<file path="src/rtl/pipe_front_regs_if.sv">
// Instruction-memory fetch bus between the front end and imem.
// The front end presents the address; imem answers with data and valid.
interface pipe_front_regs_if #(
    parameter int XLEN = 32
);
    logic [XLEN-1:0] imem_addr;
    logic [31:0]     imem_rdata;
    logic            imem_valid;

    modport master (
        output imem_addr,
        input  imem_rdata,
        input  imem_valid
    );

    modport slave (
        input  imem_addr,
        output imem_rdata,
        output imem_valid
    );
endinterface

</file>
<file path="src/rtl/pipe_front_regs.sv">
// PC, IF/ID and ID/EX registers of the 5-stage RV32I core.
// Applies hazard stalls/flushes and turns imem wait states into bubbles.
module pipe_front_regs #(
    parameter int             XLEN     = 32,
    parameter logic [XLEN-1:0] RESET_PC = '0,
    parameter logic [31:0]    NOP      = 32'h0000_0013
) (
    input  logic            clk,
    input  logic            rst,
    input  logic            stallF,
    input  logic            stallD,
    input  logic            flushD,
    input  logic            flushE,
    input  logic            pc_sel,
    input  logic [XLEN-1:0] pc_targetE,
    pipe_front_regs_if.master imem,
    output logic [XLEN-1:0] pcF,
    output logic [31:0]     instrD,
    output logic [XLEN-1:0] pcD,
    output logic [XLEN-1:0] pc_plus4D,
    output logic            validD,
    output logic [4:0]      rs1D,
    output logic [4:0]      rs2D,
    output logic [4:0]      rdD,
    input  logic            reg_writeD,
    input  logic            result_selD,
    output logic [4:0]      rs1E,
    output logic [4:0]      rs2E,
    output logic [4:0]      rdE,
    output logic [XLEN-1:0] pcE,
    output logic [XLEN-1:0] pc_plus4E,
    output logic            reg_writeE,
    output logic            result_selE,
    output logic            validE,
    output logic [15:0]     bubble_cnt
);

    typedef struct packed {
        logic [31:0]     instr;
        logic [XLEN-1:0] pc;
        logic [XLEN-1:0] pc4;
        logic            valid;
    } d_t;

    typedef struct packed {
        logic [4:0]      rs1;
        logic [4:0]      rs2;
        logic [4:0]      rd;
        logic [XLEN-1:0] pc;
        logic [XLEN-1:0] pc4;
        logic            reg_write;
        logic            result_sel;
        logic            valid;
    } e_t;

    localparam d_t D_BUBBLE = '{instr: NOP, pc: '0, pc4: '0, valid: 1'b0};

    logic [XLEN-1:0] pc_q, pc_d;
    d_t              d_q, d_d;
    e_t              e_q, e_d;
    logic [15:0]     cnt_q, cnt_d;

    always_comb begin
        pc_d  = pc_q;
        d_d   = d_q;
        e_d   = e_q;
        cnt_d = cnt_q;
        if (rst) begin
            pc_d  = RESET_PC;
            d_d   = D_BUBBLE;
            e_d   = '0;
            cnt_d = '0;
        end else begin
            // A redirect also abandons any fetch still waiting on imem.
            if (pc_sel)
                pc_d = pc_targetE;
            else if (!stallF && imem.imem_valid)
                pc_d = pc_q + XLEN'(4);

            if (flushD)
                d_d = D_BUBBLE;
            else if (stallD)
                d_d = d_q;
            else if (!imem.imem_valid)
                d_d = D_BUBBLE;
            else
                d_d = '{instr: imem.imem_rdata, pc: pc_q,
                        pc4: pc_q + XLEN'(4), valid: 1'b1};

            if (flushE) begin
                e_d = '0;
            end else begin
                e_d.rs1        = d_q.instr[19:15];
                e_d.rs2        = d_q.instr[24:20];
                e_d.rd         = d_q.instr[11:7];
                e_d.pc         = d_q.pc;
                e_d.pc4        = d_q.pc4;
                e_d.reg_write  = reg_writeD & d_q.valid;
                e_d.result_sel = result_selD & d_q.valid;
                e_d.valid      = d_q.valid;
            end

            if (!e_d.valid && cnt_q != 16'hFFFF)
                cnt_d = cnt_q + 16'd1;
        end
    end

    always_ff @(posedge clk) begin
        pc_q  <= pc_d;
        d_q   <= d_d;
        e_q   <= e_d;
        cnt_q <= cnt_d;
    end

    assign imem.imem_addr = pc_q;
    assign pcF            = pc_q;
    assign instrD         = d_q.instr;
    assign pcD            = d_q.pc;
    assign pc_plus4D      = d_q.pc4;
    assign validD         = d_q.valid;
    assign rs1D           = d_q.instr[19:15];
    assign rs2D           = d_q.instr[24:20];
    assign rdD            = d_q.instr[11:7];
    assign rs1E           = e_q.rs1;
    assign rs2E           = e_q.rs2;
    assign rdE            = e_q.rd;
    assign pcE            = e_q.pc;
    assign pc_plus4E      = e_q.pc4;
    assign reg_writeE     = e_q.reg_write;
    assign result_selE    = e_q.result_sel;
    assign validE         = e_q.valid;
    assign bubble_cnt     = cnt_q;

    // ID/EX cannot stall, so a held D slot must be squashed out of E.
    a_stall_needs_flush : assert property (
        @(posedge clk) disable iff (rst)
        (stallD && !pc_sel) |-> flushE
    );

endmodule
</file>
<file path="src/flat_wrapper.sv">
// flat-port wrapper written by rule: the top's interface ports become plain ports
module pipe_front_regs_flat 
#(
    parameter int             XLEN     = 32,
    parameter logic [XLEN-1:0] RESET_PC = '0,
    parameter logic [31:0]    NOP      = 32'h0000_0013
)
  (clk, rst, stallF, stallD, flushD, flushE, pc_sel, pc_targetE, pcF, instrD, pcD, pc_plus4D, validD, rs1D, rs2D, rdD, reg_writeD, result_selD, rs1E, rs2E, rdE, pcE, pc_plus4E, reg_writeE, result_selE, validE, bubble_cnt, imem_imem_addr, imem_imem_rdata, imem_imem_valid);
  pipe_front_regs_if #(.XLEN(XLEN)) imem_i ();
  input  logic clk;
  input  logic rst;
  input  logic stallF;
  input  logic stallD;
  input  logic flushD;
  input  logic flushE;
  input  logic pc_sel;
  input  logic [XLEN-1:0] pc_targetE;
  output logic [XLEN-1:0] pcF;
  output logic [31:0] instrD;
  output logic [XLEN-1:0] pcD;
  output logic [XLEN-1:0] pc_plus4D;
  output logic validD;
  output logic [4:0] rs1D;
  output logic [4:0] rs2D;
  output logic [4:0] rdD;
  input  logic reg_writeD;
  input  logic result_selD;
  output logic [4:0] rs1E;
  output logic [4:0] rs2E;
  output logic [4:0] rdE;
  output logic [XLEN-1:0] pcE;
  output logic [XLEN-1:0] pc_plus4E;
  output logic reg_writeE;
  output logic result_selE;
  output logic validE;
  output logic [15:0] bubble_cnt;
  output wire logic [$bits(imem_i.imem_addr)-1:0] imem_imem_addr;
  input wire logic [$bits(imem_i.imem_rdata)-1:0] imem_imem_rdata;
  input wire logic [$bits(imem_i.imem_valid)-1:0] imem_imem_valid;
  assign imem_imem_addr = imem_i.imem_addr;
  assign imem_i.imem_rdata = imem_imem_rdata;
  assign imem_i.imem_valid = imem_imem_valid;
  pipe_front_regs #(.XLEN(XLEN), .RESET_PC(RESET_PC), .NOP(NOP)) u_core (.clk(clk), .rst(rst), .stallF(stallF), .stallD(stallD), .flushD(flushD), .flushE(flushE), .pc_sel(pc_sel), .pc_targetE(pc_targetE), .imem(imem_i), .pcF(pcF), .instrD(instrD), .pcD(pcD), .pc_plus4D(pc_plus4D), .validD(validD), .rs1D(rs1D), .rs2D(rs2D), .rdD(rdD), .reg_writeD(reg_writeD), .result_selD(result_selD), .rs1E(rs1E), .rs2E(rs2E), .rdE(rdE), .pcE(pcE), .pc_plus4E(pc_plus4E), .reg_writeE(reg_writeE), .result_selE(result_selE), .validE(validE), .bubble_cnt(bubble_cnt));
endmodule
</file>
<file path="config.mk">
export PLATFORM = asap7
export DESIGN_NAME = pipe_front_regs_flat
export DESIGN_NICKNAME = d
export VERILOG_FILES = /design/src/rtl/pipe_front_regs_if.sv /design/src/rtl/pipe_front_regs.sv /design/src/flat_wrapper.sv
export SDC_FILE = /design/constraint.sdc
export NUM_CORES = 1
export LEC_CHECK = 0
export BUFFER_PORTS_ARGS = -buffer_cell BUFx4_ASAP7_75t_R
export CAP_MARGIN = 20
export CORE_MARGIN = 1.2
export CORE_UTILIZATION = 41
export CORNER = TC
export DETAILED_ROUTE_END_ITERATION = 8
export PLACE_DENSITY_LB_ADDON = 0.25
export SLEW_MARGIN = 20
export SYNTH_ARGS = -nofsm -noshare
export SYNTH_HDL_FRONTEND = slang
export SYNTH_SLANG_ARGS = --single-unit
export TNS_END_PERCENT = 5
</file>
<file path="constraint.sdc">
# times in ps, capacitances in fF
create_clock -name clk -period 285 [get_ports clk]
set_input_delay 57 -clock clk [delete_from_list [all_inputs] [get_ports clk]]
set_output_delay 57 -clock clk [all_outputs]
set_load 0.5 [all_outputs]
</file>
# Yosys cells after proc, flatten, opt, wreduce, memory -nomap -nowiden
# Index checks and enable logic that the tools add are counted.
[totals] word_cells=30 regBits=227 in_bits=74 output_inout_bits=274
[op_classes] add_sub_neg=2 reduce_logical=6 bitwise=2 n_mux=5 n_eq_ne=1
[ops] operator="82-bit two-way mux" n=2
[ops] operator="97-bit two-way mux" n=1
[ops] operator="32-bit two-way mux" n=2
[ops] operator="32-bit by 3-bit adder with 32-bit output (second input constant)" n=1
[ops] operator="16-bit by 1-bit adder with 16-bit output (second input constant)" n=1
[ops] operator="16-bit != test (second input constant)" n=1
[ops] operator="1-bit AND" n=2
[ops] operator="1-bit logical AND" n=2
[ops] operator="1-bit logical NOT" n=2
[ops] operator="2-bit nonzero test" n=1
[ops] operator="2-bit OR reduction" n=1

# Longest topological paths before layout
# Gate-level depths: netlist of the first run.
[depth] depth_word=5 mapped_depth=7

# Least setup slack after synthesis of the first run
# Ideal clock, no wire load.
[synth_path] path_type="register to register" startpoint="reg u_core.pc_q[15], in the netlist u_core.imem.imem_addr[15]" endpoint="reg u_core.d_q, in the netlist u_core.pc_plus4D[30]" period_less_slack_ps=278.8 path_buffers=1 path_stages_with_launch=6 required_ps=278.7 path_slack_ps=6.2 t_arrival_ps=272.5 setup_time_ps=6.3 cell_sequence="DFFHQNx1 -> OR5x1 -> OR5x1 -> BUFx6f -> OR3x1 -> AO32x1"
[synth_via] elab_chain_len=2
[synth_lines] item="from (decl)" line="pipe_front_regs.sv:58" text="logic [XLEN-1:0] pc_q, pc_d;"
[synth_lines] item="from (signal assigned)" line="pipe_front_regs.sv:109" text="pc_q <= pc_d;"
[synth_lines] item="32-bit by 3-bit adder with 32-bit output" line="pipe_front_regs.sv:88" text="pc4: pc_q + XLEN'(4), valid: 1'b1};"
[synth_lines] item="97-bit two-way mux" line="pipe_front_regs.sv:84" text="else if (!imem.imem_valid)"
[synth_lines] item="to (signal assigned)" line="pipe_front_regs.sv:110" text="d_q <= d_d;"
[synth_lines] item="to (decl)" line="pipe_front_regs.sv:59" text="d_t d_q, d_d;"
# No other way between the ends.
# A chain may end at the register's enable or synchronous reset.

# Worst setup path in the final report of the first run
[layout_path] startpoint="reg u_core.pc_q[17], in the netlist u_core.imem.imem_addr[17]" endpoint="reg u_core.pc_q[28], in the netlist u_core.imem.imem_addr[28]"
[layout_via] elab_chain_len=3
[layout_lines] item="32-bit by 3-bit adder with 32-bit output" line="pipe_front_regs.sv:78" text="pc_d = pc_q + XLEN'(4);"
[layout_lines] item="32-bit two-way mux" line="pipe_front_regs.sv:77" text="else if (!stallF && imem.imem_valid)"
[layout_lines] item="32-bit two-way mux" line="pipe_front_regs.sv:75" text="if (pc_sel)"
# No other way between the ends. The select of a mux whose other input is x is not followed.

==> flow_summary.rst, run 1 <==
.. list-table::
   :header-rows: 1

   * - Metric
     - Value
   * - Layout filler cell count
     - 1699
   * - Clock latency of the later-clocked register in the worst-skew pair
     - 100 ps
   * - Overall track demand over capacity in global routing
     - 10.2%
   * - Detailed-routing wirelength on M2
     - 1440 µm
   * - Fraction of final layout cells sized beyond drive strength 1
     - 52.0%
   * - Final Power
     - 1.97 mW
   * - Slew @ Worst Pin
     - 139 ps
   * - Wire length on M4
     - 448 µm
   * - Final Slew Violations
     - 0
   * - Remaining max-slew budget at the tightest pin
     - 56.7%
   * - Part of the Yosys area used for sequential elements
     - 46.4%
   * - Number of warnings reported in the yosys synthesis log
     - 1
   * - Wire length of the first global-routing pass
     - 5650 µm
   * - Share of the core filled with cells in the final layout
     - 57.3%
   * - Clock Power Share
     - 39.8%
   * - Standard-cell row count
     - 67
   * - WL/cell
     - 2.34 µm
   * - HPWL after detailed placement
     - 2820 µm
   * - Count of state elements after synthesis
     - 223
   * - Placed cell areas
     - 177 µm²
   * - Most common cell after layout, fill and taps aside
     - BUFx4
   * - Arrival time of data at the critical path endpoint
     - 373 ps
   * - Final std cells w/o fill
     - 1636
   * - Antenna Cells
     - 0
   * - Synthesized area per cell
     - 0.128 µm²
   * - Clock transition at the register clock pins on the worst setup and hold paths after CTS
     - 16 ps
   * - Setup repair after global routing missed its margin
     - yes
   * - Std-Cell Core Area
     - 333 µm²
   * - Largest net degree at the start of global routing
     - 79
   * - Die boundary height
     - 20.9 µm
   * - Period utilization
     - 99.2%
   * - Post-synth net total
     - 1171
   * - CTS root buffer
     - BUFx4
   * - Number of buffers added by the clock tree synthesis step
     - 28
   * - Total number of nets in the final design
     - 1556
   * - # H-tree levels
     - 1
   * - Routed via count divided by cell count
     - 6.81
   * - Startpoint types
     - flop
   * - Cell area after synthesis
     - 140 µm²
   * - Commonest cells after routing, fill and taps aside
     - BUFx4, DFFHQNx1, INVx1
   * - Static leakage
     - 210 nW
   * - Residual DRC count
     - 0
   * - Class of the most critical hold timing path
     - input port to flop
   * - Final antenna-violating net count
     - 0
   * - Number of ports placed on the die boundary
     - 348
   * - Worst setup slack after layout
     - 2.28 ps
   * - Sequential group share of total power
     - 48.8%
   * - Worst slack at placement
     - 6.55 ps
   * - Pwr Density
     - 10300 nW/µm²
   * - Final hold vios
     - 0
   * - 1st-pass router iterations
     - 4
   * - Period minus WS final
     - 283 ps
   * - Internal power
     - 1.52 mW
   * - Post-route design area
     - 191 µm²
   * - Starting density of the core
     - 42.1%
   * - Worst Hold Margin
     - 7.14 ps
   * - Critical path data required time
     - 375 ps
   * - Maxcap violations
     - 0
   * - Fraction of power spent switching nets
     - 22.6%
   * - Element type at the critical path end
     - flop
   * - Overall via count from detail_route
     - 11146
   * - Combinational fraction of design power
     - 11.5%
   * - Clock tree from TritonCTS
     - done
   * - Multi-input combinational cell area
     - 56.3 µm²
   * - Total die area
     - 436 µm²
   * - Accumulated negative setup slack
     - 0 ps
   * - Number of buffer cells added on primary ports
     - 347
   * - Via count of the first global-routing pass
     - 10205
   * - Path type of the worst setup path
     - flop to flop
   * - Max frequency
     - 3.54 GHz
   * - Crit Path Max Fanout
     - 3
   * - Synth Instances
     - 1097
   * - Maximum clock path buffer count
     - 3
   * - Maximum VDD drop
     - 2990 µV
   * - Result of the run
     - finished clean
   * - Clock Skews
     - 6.74 ps
   * - Overflow left after global routing
     - 0
   * - Synthesis-to-layout area growth
     - 36.1%
   * - Number of library cell types mapped by synthesis
     - 33
   * - Clock tree sinks
     - 223
   * - Final estimated routing congestion in global placement
     - 0.551
   * - Power spent charging and discharging nets
     - 0.444 mW
   * - Cell count after placement
     - 1524
   * - Final routed wirelength across all metal layers
     - 3830 µm
   * - Number of design-rule violations left by the first detailed-router iteration
     - 239
   * - WL M3
     - 1730 µm
   * - Area used by sequential logic in the layout
     - 65.1 µm²
   * - Setup-violating endpoint count in the final report
     - 0
   * - Die width
     - 20.9 µm
-- cell type report --
class	count	share of cell area [%]
Timing Repair Buffer	471	24.7
Sequential cell	223	34.1
Inverter	234	5.90
Tap cell	134	2.05
Clock inverter	1	0.0535
Clock buffer	49	3.68
Multi-Input combinational cell	524	29.5
-- Yosys cell counts (all sizes together) --
library cell | n | share of area (%)
AO32 | 40 | 3.3
BUF | 116 | 6.1
AO222 | 2 | 0.25
AND5 | 11 | 0.92
OR2 | 13 | 0.81
OAI22 | 3 | 0.31
INV | 234 | 7.3
AO31 | 4 | 0.67
AO22 | 86 | 8.1
AO221 | 3 | 0.31
AND4 | 4 | 0.29
NOR3 | 5 | 0.57
OR4 | 19 | 1.4
OR5 | 13 | 1.1
OAI21 | 12 | 1.0
OA211 | 13 | 1.1
XNOR2 | 4 | 0.46
AO21 | 17 | 1.1
OA31 | 7 | 1.1
OR3 | 24 | 1.5
XOR2 | 1 | 0.11
AOI211 | 3 | 0.37
AND2 | 159 | 9.9
NAND2 | 16 | 1.0
NOR2 | 26 | 1.6
DFFHQN | 223 | 46
NAND3 | 2 | 0.23
AOI21 | 2 | 0.17
AND3 | 17 | 1.1
OA21 | 16 | 1.2
AO211 | 2 | 0.33
-- kinds of logic after synthesis --
kind of cell,count (synthesis),synth area share (%)
xor gates and xnor gates,5,0.572
AOI/OAI and AO/OA,210,19.2
and+or+nand+nor,309,20.4
buffers and inverters,350,13.5
DFF,223,46.4
-- metal layers --
| metal | GRT usage, % | part of all wire, % |
|---|---|---|
| M2 | 22.9 | 38 |
| M3 | 19.8 | 45 |
| M4 | 3.83 | 12 |
| M5 | 3.17 | 5.6 |
| M6 | 0 | 0 |
| M7 | 0 | 0 |
-- flip-flops by register name (all words and copies together) (netlist names), 16 cells and up --
register               count
u_core.pc_plus4D          32
u_core.pc_plus4E          30
u_core.imem.imem_addr     32
u_core.pcD                30
u_core.instrD             32
u_core.pcE                32
u_core.bubble_cnt         16
-- repair_timing --
item / CTS / global route
pin swaps: 0 / 2
resized for setup: 56 / 70
setup buffers: 8 / 2
endpoints found under the hold margin: 39 / 11
hold buffers: 42 / 11
setup endpoints to repair: 59 / 57
-- power by group through the flow --
stage / registers, mW / clock network (mW) / logic, mW
6_report: 0.959 / 0.782 / 0.226
5_1_grt: 0.958 / 0.822 / 0.236
4_1_cts: 0.959 / 0.791 / 0.218
3_5_place_dp: 0.989 / 0 / 0.199
3_3_place_gp: 0.989 / 0 / 0.199
2_1_floorplan: 0.989 / 0 / 0.109
-- worst max-delay path: stages (launching register included) --
cell and delay, ps:
DFFHQNx1 54, BUFx3 26, BUFx3 18, BUFx3 19, OR4x1 48, OR5x1 49
OR2x2 28, AO32x1 30
-- path summary, 6_finish.rpt --
| kind | start | end | slack, ps | cells after the start |
|---|---|---|---|---|
| worst max-delay path | u_core.imem.imem_addr[17] | u_core.imem.imem_addr[28] | 2 | 7 |
| worst min-delay path | pc_targetE[13] | u_core.imem.imem_addr[13] | 7 | 3 |
| worst max register to register | u_core.imem.imem_addr[17] | u_core.imem.imem_addr[28] | 2 | 7 |
| worst min register to register | u_core.pc_plus4D[20] | u_core.pc_plus4E[20] | 60 | 2 |
Note: power is estimated with default switching activity, not from simulation.
==> run 2, diff against run 1 <==
--- a/config.mk
+++ b/config.mk
@@ -5,6 +5,7 @@
 export SDC_FILE = /design/constraint.sdc
 export NUM_CORES = 1
 export LEC_CHECK = 0
+export ABC_AREA = 1
 export BUFFER_PORTS_ARGS = -buffer_cell BUFx4_ASAP7_75t_R
 export CAP_MARGIN = 20
 export CORE_MARGIN = 1.2
==> run 2 against run 1 <==
Sequential share of layout area decreased by 1.6 points. Sequential power about the same. Via count decreased by 2.5%. Wire length decreased by 1.0%. Clock power increased by 2%. Final area increased by 4.8%. Clock skew increased by 1.5 ps. Hold slack improved by 0.60 ps. Setup slack got worse by 2.0 ps. Combinational power increased by 4%. Critical path depth decreased by 5. Synthesized cell count increased by 7.5%.
==> flow_summary.rst, run 2 <==
.. list-table::
   :header-rows: 1

   * - Metric
     - Value
   * - Static leakage
     - 212 nW (+1.0%)
   * - Clock latency of the later-clocked register in the worst-skew pair
     - 104 ps (+4 ps)
   * - Internal power
     - 1.53 mW (+0.49%)
   * - Worst setup slack after layout
     - 0.305 ps (-1.97 ps)
   * - Capture point of the worst path
     - pcF[14]
   * - Final hold vios
     - 0 (unchanged)
   * - Clock Power Share
     - 40.0% (+0.2 points)
   * - Number of library cell types mapped by synthesis
     - 31 (-6.1%)
   * - Number of cell instances on the worst register-to-register path
     - 8 (+1)
   * - Wire length of the first global-routing pass
     - 5650 µm (about the same)
   * - Pwr Density
     - 9980 nW/µm² (-3.2%)
   * - Std-Cell Core Area
     - 353 µm² (+6.0%)
   * - Routed via count divided by cell count
     - 6.25 (-8.2%)
   * - M2 global-route usage
     - 22.7% (-0.26 points)
   * - Arrival time of data at the critical path endpoint
     - 228 ps (-145 ps)
   * - Maximum clock path buffer count
     - 3 (unchanged)
   * - 1st-pass router iterations
     - 3 (-1)
   * - Clock tree from TritonCTS
     - done
   * - Reg-to-reg slack, setup
     - 11 ps (+8 ps)
   * - Start point of the critical path
     - u_core.imem.imem_addr[14]
   * - Number of ports placed on the die boundary
     - 348 (unchanged)
   * - Wire length on M4
     - 391 µm (-13%)
   * - Busiest metal layer after global routing
     - M2
   * - CTS root buffer
     - BUFx4
   * - Power spent charging and discharging nets
     - 0.465 mW (+4.8%)
   * - Post-synth net total
     - 1253 (+7.0%)
   * - Total number of nets in the final design
     - 1655 (+6.4%)
   * - Setup repair after global routing missed its margin
     - yes
   * - HPWL after detailed placement
     - 2850 µm (+1.4%)
   * - Critical path data required time
     - 228 ps (-147 ps)
   * - Accumulated negative setup slack
     - 0 ps (unchanged)
   * - Category of cells accounting for the largest share of critical-path delay
     - flip-flops
   * - Worst r2r src
     - u_core.imem.imem_addr[5]
   * - Count of state elements after synthesis
     - 223 (unchanged)
   * - Period utilization
     - 99.9% (+0.69 points)
   * - Total number of cells along the worst setup path
     - 2 (-5)
   * - Die boundary height
     - 21.4 µm (+2.5%)
   * - Synthesized area per cell
     - 0.126 µm² (-1.6%)
   * - Proportion of netlist area held by the largest area contributor
     - 43.9% (-2.5 points)
   * - Library cell with the highest instance count after synthesis
     - INVx1
   * - Placed cell areas
     - 183 µm² (+3.5%)
   * - Setup-violating endpoint count in the final report
     - 0 (unchanged)
   * - Cell chain of the critical path
     - INVx2 > BUFx4f
   * - M4 routing resource usage after global routing
     - 3.45% (-0.38 points)
   * - CP bufs+invs
     - 2 (-1)
   * - Most common cell after layout, fill and taps aside
     - BUFx4
   * - Standard-cell row count
     - 69 (+3.0%)
   * - Die width
     - 21.4 µm (+2.5%)
   * - Endpoint of the worst-slack reg-to-reg timing path
     - u_core.imem.imem_addr[24]
   * - WL/cell
     - 2.18 µm (-6.9%)
   * - Clock transition at the register clock pins on the worst setup and hold paths after CTS
     - 17 ps (about the same)
   * - Remaining max-slew budget at the tightest pin
     - 60.0% (+3.3 points)
   * - # H-tree levels
     - 1 (unchanged)
   * - Final estimated routing congestion in global placement
     - 0.546 (-1.0%)
   * - Final routed wirelength across all metal layers
     - 3790 µm (-1.0%)
   * - Combinational fraction of design power
     - 11.8% (+0.3 points)
   * - Synth Instances
     - 1179 (+7.5%)
   * - Clock Skews
     - 8.21 ps (+1.47 ps)
   * - Cell at the slowest stage of the critical path
     - DFFHQNx1
   * - Element type at the critical path end
     - primary output
   * - Starting density of the core
     - 42.0% (-0.080 points)
   * - Final antenna-violating net count
     - 0 (unchanged)
   * - Fraction of final layout cells sized beyond drive strength 1
     - 48.5% (-3.5 points)
   * - Crit Path Max Fanout
     - 4 (+1)
   * - Class of the most critical hold timing path
     - input port to flop
   * - Synth top cells by count
     - INVx1, DFFHQNx1, AND2x2, BUFx2, NAND2x1
   * - Sequential group share of total power
     - 48.2% (-0.6 points)
   * - Overall track demand over capacity in global routing
     - 9.65% (-0.52 points)
   * - Maximum VDD drop
     - 3490 µV (+17%)
   * - WL M3
     - 1660 µm (-3.9%)
   * - Synthesis-to-layout area growth
     - 34.9%
   * - Number of buffers added by the clock tree synthesis step
     - 28 (unchanged)
   * - Clock tree sinks
     - 223 (unchanged)
   * - Largest net degree at the start of global routing
     - 81 (+2.5%)
   * - Slew @ Worst Pin
     - 128 ps (-10.5 ps)
   * - Worst Hold Margin
     - 7.74 ps (+0.599 ps)
   * - GRT M3 Usage
     - 18.2% (-1.6 points)
   * - Cell type with the highest aggregate area in the netlist
     - DFFHQNx1
   * - Delay of the slowest cell on the worst path
     - 70 ps (+16 ps)
   * - Period minus WS final
     - 285 ps (+1.97 ps)
   * - Top cells by area, synth
     - DFFHQNx1, AND2x2, INVx1
   * - Path type of the worst setup path
     - flop to primary output
   * - Startpoint types
     - flop
   * - Max frequency
     - 3.51 GHz (-0.69%)
   * - Number of buffer cells added on primary ports
     - 347 (unchanged)
   * - Maxcap violations
     - 0 (unchanged)
   * - Detailed-routing wirelength on M2
     - 1530 µm (+6.5%)
   * - Antenna Cells
     - 0 (unchanged)
   * - Final Power
     - 2.00 mW (+1.5%)
   * - Layout filler cell count
     - 1845 (+8.6%)
   * - Commonest cells after routing, fill and taps aside
     - BUFx4, DFFHQNx1, INVx1
   * - Final Slew Violations
     - 0 (unchanged)
   * - Part of the Yosys area used for sequential elements
     - 43.9% (-2.5 points)
   * - Cell area after synthesis
     - 148 µm² (+5.8%)
   * - Fraction of power spent switching nets
     - 23.3% (+0.74 points)
   * - Share of async-settable or async-resettable flops after synthesis
     - 0% (unchanged)
   * - Overall via count from detail_route
     - 10870 (-2.5%)
   * - Number of warnings reported in the yosys synthesis log
     - 1 (unchanged)
   * - Result of the run
     - finished clean
   * - Worst slack at placement
     - 14.9 ps (+8.40 ps)
   * - Post-route design area
     - 200 µm² (+4.8%)
   * - Total die area
     - 459 µm² (+5.1%)
   * - Residual DRC count
     - 0 (unchanged)
   * - Number of design-rule violations left by the first detailed-router iteration
     - 141 (-41%)
   * - Overflow left after global routing
     - 0 (unchanged)
   * - Most instantiated flip-flop cell in the synthesis netlist
     - DFFHQNx1
   * - Via count of the first global-routing pass
     - 10135 (-0.69%)
[run 2: changes by cell type after synthesis, sizes merged, moves of 21 or more]
cell	previous run	this run
AOI21	2	61
NOR2	26	68
NAND3	2	31
AOI22	0	21
NAND2	16	97
AO32	40	0
OR3	24	1
[run 2: power by group through the flow]
| stage | clock network (mW) | registers [mW] | logic, mW |
|---|---|---|---|
| after floorplan | 0 | 0.991 | 0.121 |
| final | 0.798 | 0.962 | 0.236 |
| after detailed placement | 0 | 0.992 | 0.203 |
| after global routing | 0.847 | 0.960 | 0.248 |
| after global placement | 0 | 0.992 | 0.203 |
| after CTS | 0.812 | 0.962 | 0.231 |
[run 2: cells by family after synthesis]
| kind of cell | Yosys count | synth area share (%) |
|---|---|---|
| AOI/OAI and AO/OA | 206 | 17.1 |
| xor gates and xnor gates | 12 | 1.31 |
| buffers and inverters | 350 | 12.6 |
| and+or+nand+nor | 388 | 25.2 |
| DFF | 223 | 43.9 |
[run 2: final cells by class]
type / instances / area [µm²] / area share [%]
inverter: 244 / 11.4 / 5.72
clock inverter: 1 / 0.350 / 0.175
sequential: 223 / 65.1 / 32.5
timing repair buffer: 478 / 47.5 / 23.7
tap: 138 / 4.02 / 2.01
clock buffer: 48 / 7.06 / 3.53
multi-input combinational: 606 / 64.6 / 32.3
[run 2: what timing repair did]
item / 4_1_cts / 5_1_grt
resized for setup: 72 / 52
hold buffers: 87 / 1
endpoints found under the hold margin: 65 / 1
setup endpoints to repair: 63 / 76
setup buffers: 6 / 8
pin swaps: 0 / 3
[run 2: worst min-delay path by stage]
stage	from	end	slack (ps)	cells after the start
2_1_floorplan	u_core.bubble_cnt[15]	u_core.bubble_cnt[15]	52	1
3_5_place_dp	u_core.bubble_cnt[15]	u_core.bubble_cnt[15]	54	1
3_3_place_gp	u_core.bubble_cnt[15]	u_core.bubble_cnt[15]	54	1
5_1_grt	stallD	u_core.pc_plus4D[14]	2	3
4_1_cts	pc_targetE[3]	u_core.imem.imem_addr[3]	0.8	3
6_report	stallD	u_core.pc_plus4D[14]	8	3
[run 2: worst min-delay path, cell delays in order]
cell and delay (ps):
BUFx4 31, NAND2x1 21, AOI21x1 10
[run 2: layer usage]
metal  part of all wire [%]  vias up
M7                        0        -
M6                        0        0
M5                      5.4        0
M4                       10      228
M3                       44      657
M2                       40     5622
M1                        -     4363
[run 2: through the flow]
stage | utilization [%] | cells
2_1_floorplan | - | 1179
3_3_place_gp | 51.8 | 1587
3_5_place_dp | 51.8 | 1587
4_1_cts | 56.2 | 1729
5_1_grt | 56.6 | 1738
6_report | 56.6 | 1738
==> run 3, diff against run 2 <==
--- a/config.mk
+++ b/config.mk
@@ -6,13 +6,14 @@
 export NUM_CORES = 1
 export LEC_CHECK = 0
 export ABC_AREA = 1
+export ABC_CLOCK_PERIOD_IN_PS = 285
 export BUFFER_PORTS_ARGS = -buffer_cell BUFx4_ASAP7_75t_R
 export CAP_MARGIN = 20
 export CORE_MARGIN = 1.2
 export CORE_UTILIZATION = 41
 export CORNER = TC
 export DETAILED_ROUTE_END_ITERATION = 8
-export PLACE_DENSITY_LB_ADDON = 0.25
+export PLACE_DENSITY_LB_ADDON = 0.15
 export SLEW_MARGIN = 20
 export SYNTH_ARGS = -nofsm -noshare
 export SYNTH_HDL_FRONTEND = slang
==> run 3 against run 2 <==
Cell count down 0.29%. Wire length is 2.3% lower. Global-route usage decreased by 0.16 points. Critical path type unchanged. Largest power group unchanged. Highest routed layer unchanged.
==> flow_summary.rst, run 3 (same netlist as run 2, synthesis figures left out) <==
.. list-table::
   :header-rows: 1

   * - Metric
     - Value
   * - Multi-input combinational cell area
     - 64.6 µm² (unchanged)
   * - Residual DRC count
     - 0 (unchanged)
   * - Cell at the slowest stage of the critical path
     - DFFHQNx1
   * - Largest net degree at the start of global routing
     - 59 (-27%)
   * - Crit Path Max Fanout
     - 5 (+1)
   * - Standard-cell row count
     - 69 (unchanged)
   * - Starting density of the core
     - 42.0% (unchanged)
   * - Number of design-rule violations left by the first detailed-router iteration
     - 135 (-4.3%)
   * - Overflow left after global routing
     - 0 (unchanged)
   * - Die width
     - 21.4 µm (unchanged)
   * - Number of buffer cells added on primary ports
     - 347 (unchanged)
   * - Cell chain of the critical path
     - INVx2 > BUFx4
   * - Most common cell after layout, fill and taps aside
     - BUFx4
   * - Final estimated routing congestion in global placement
     - 0.553 (+1.3%)
   * - Final routed wirelength across all metal layers
     - 3700 µm (-2.3%)
   * - Overall via count from detail_route
     - 10616 (-2.3%)
   * - Element type at the critical path end
     - primary output
   * - Wire length of the first global-routing pass
     - 5590 µm (-1.0%)
   * - Maximum VDD drop
     - 3100 µV (-11%)
   * - Pwr Density
     - 10200 nW/µm² (+1.9%)
   * - Path type of the worst setup path
     - flop to primary output
   * - Synthesis-to-layout area growth
     - 34.4%
   * - CP bufs+invs
     - 2 (unchanged)
   * - Final antenna-violating net count
     - 0 (unchanged)
   * - Delay of the slowest cell on the worst path
     - 70 ps (about the same)
   * - Layout filler cell count
     - 1926 (+4.4%)
   * - Die boundary height
     - 21.4 µm (unchanged)
   * - Clock latency of the later-clocked register in the worst-skew pair
     - 100 ps (-4 ps)
   * - Setup-violating endpoint count in the final report
     - 0 (unchanged)
   * - Period utilization
     - 98.9% (-0.94 points)
   * - Number of cell instances on the worst register-to-register path
     - 7 (-1)
   * - Placed cell areas
     - 183 µm² (+0.11%)
   * - Std-Cell Core Area
     - 353 µm² (unchanged)
   * - Critical path data required time
     - 228 ps (about the same)
   * - 1st-pass router iterations
     - 4 (+1)
   * - CTS root buffer
     - BUFx4
   * - Class of the most critical hold timing path
     - input port to flop
   * - Via count of the first global-routing pass
     - 10127 (-0.079%)
   * - Worst Hold Margin
     - 7.04 ps (-0.700 ps)
   * - Static leakage
     - 211 nW (-0.63%)
   * - Total number of nets in the final design
     - 1647 (-0.48%)
   * - HPWL after detailed placement
     - 2800 µm (-2.0%)
   * - Share of the core filled with cells in the final layout
     - 56.4% (-0.21 points)
   * - Area used by sequential logic in the layout
     - 65.1 µm² (unchanged)
   * - Routed via count divided by cell count
     - 6.13 (-2.1%)
   * - Final std cells w/o fill
     - 1733 (-0.29%)
   * - Startpoint types
     - flop
   * - Result of the run
     - finished clean
   * - WL/cell
     - 2.13 µm (-2.0%)
   * - Clock transition at the register clock pins on the worst setup and hold paths after CTS
     - 17 ps (about the same)
   * - Accumulated negative setup slack
     - 0 ps (unchanged)
   * - Arrival time of data at the critical path endpoint
     - 225 ps (-3 ps)
   * - Total number of cells along the worst setup path
     - 2 (unchanged)
   * - Worst setup slack after layout
     - 2.99 ps (+2.69 ps)
   * - Number of ports placed on the die boundary
     - 348 (unchanged)
   * - Maxcap violations
     - 0 (unchanged)
   * - Cell count of the worst hold path
     - 4 (+1)
   * - Setup repair after global routing missed its margin
     - yes
   * - Post-route design area
     - 199 µm² (-0.37%)
   * - Category of cells accounting for the largest share of critical-path delay
     - flip-flops
   * - Maximum clock path buffer count
     - 3 (unchanged)
   * - Final hold vios
     - 0 (unchanged)
   * - Final Slew Violations
     - 0 (unchanged)
   * - Number of buffers added by the clock tree synthesis step
     - 28 (unchanged)
   * - Cell count after placement
     - 1590 (+0.19%)
   * - Final Power
     - 2.03 mW (+1.6%)
   * - Total die area
     - 459 µm² (unchanged)
   * - Overall track demand over capacity in global routing
     - 9.49% (-0.16 points)
   * - Slew @ Worst Pin
     - 107 ps (-21.3 ps)
   * - Clock tree sinks
     - 223 (unchanged)
   * - Antenna Cells
     - 0 (unchanged)
   * - Worst slack at placement
     - 17.5 ps (+2.53 ps)
   * - # H-tree levels
     - 1 (unchanged)
   * - Fraction of final layout cells sized beyond drive strength 1
     - 48.2% (-0.29 points)
   * - Remaining max-slew budget at the tightest pin
     - 66.7% (+6.7 points)
   * - Max frequency
     - 3.55 GHz (+0.95%)
   * - Commonest cells after routing, fill and taps aside
     - BUFx4, DFFHQNx1, INVx1
   * - Clock tree from TritonCTS
     - done
   * - Clock Skews
     - 6.62 ps (-1.59 ps)
   * - Period minus WS final
     - 282 ps (-2.69 ps)
==> run 3: what timing repair did <==
| action | CTS | global route |
|---|---|---|
| endpoints found under the setup margin | 62 | 67 |
| endpoints found under the hold margin | 62 | 21 |
| hold buffers | 63 | 21 |
| resized for setup | 51 | 52 |
| gates cloned | 0 | 0 |
| pin swaps | 0 | 1 |
| setup buffers | 4 | 3 |
==> run 3: path summary, 6_finish.rpt <==
check / start / slack (ps) / to
setup / recovery: u_core.imem.imem_addr[9] / 3 / pcF[9]
hold / removal: pc_targetE[29] / 7 / u_core.imem.imem_addr[29]
setup reg to reg: u_core.imem.imem_addr[5] / 11 / u_core.imem.imem_addr[17]
hold reg to reg: u_core.bubble_cnt[15] / 54 / u_core.bubble_cnt[15]
==> run 3: layout make-up <==
type / count / area share, %
Clock buffer: 50 / 3.78
Timing Repair Buffer: 470 / 23.3
Sequential cell: 223 / 32.7
Clock inverter: 2 / 0.0951
Multi-Input combinational cell: 606 / 32.4
Tap cell: 138 / 2.02
Inverter: 244 / 5.72
==> run 3: power by group <==
part	internal (mW)	switching, mW
Sequential	0.949	0.0133
Clock	0.491	0.343
Combinational	0.122	0.108
Total	1.56	0.464
==> run 3: tightest hold or removal path, cell delays in order <==
cell and delay (ps):
BUFx2 16, BUFx4 25, AOI22x1 11, AOI21x1 10
==> run 3: per-layer routing <==
metal | share of wire, % | vias to the layer above | routed length (µm) | GRT usage (%)
M3 | 43 | 624 | 1570 | 17.3
M7 | 0 | - | 0 | 0
M2 | 42 | 5435 | 1540 | 22.5
M6 | 0 | 0 | 0 | 0
M1 | - | 4349 | - | -
M5 | 5.6 | 0 | 207 | 3.16
M4 | 10 | 208 | 378 | 3.63
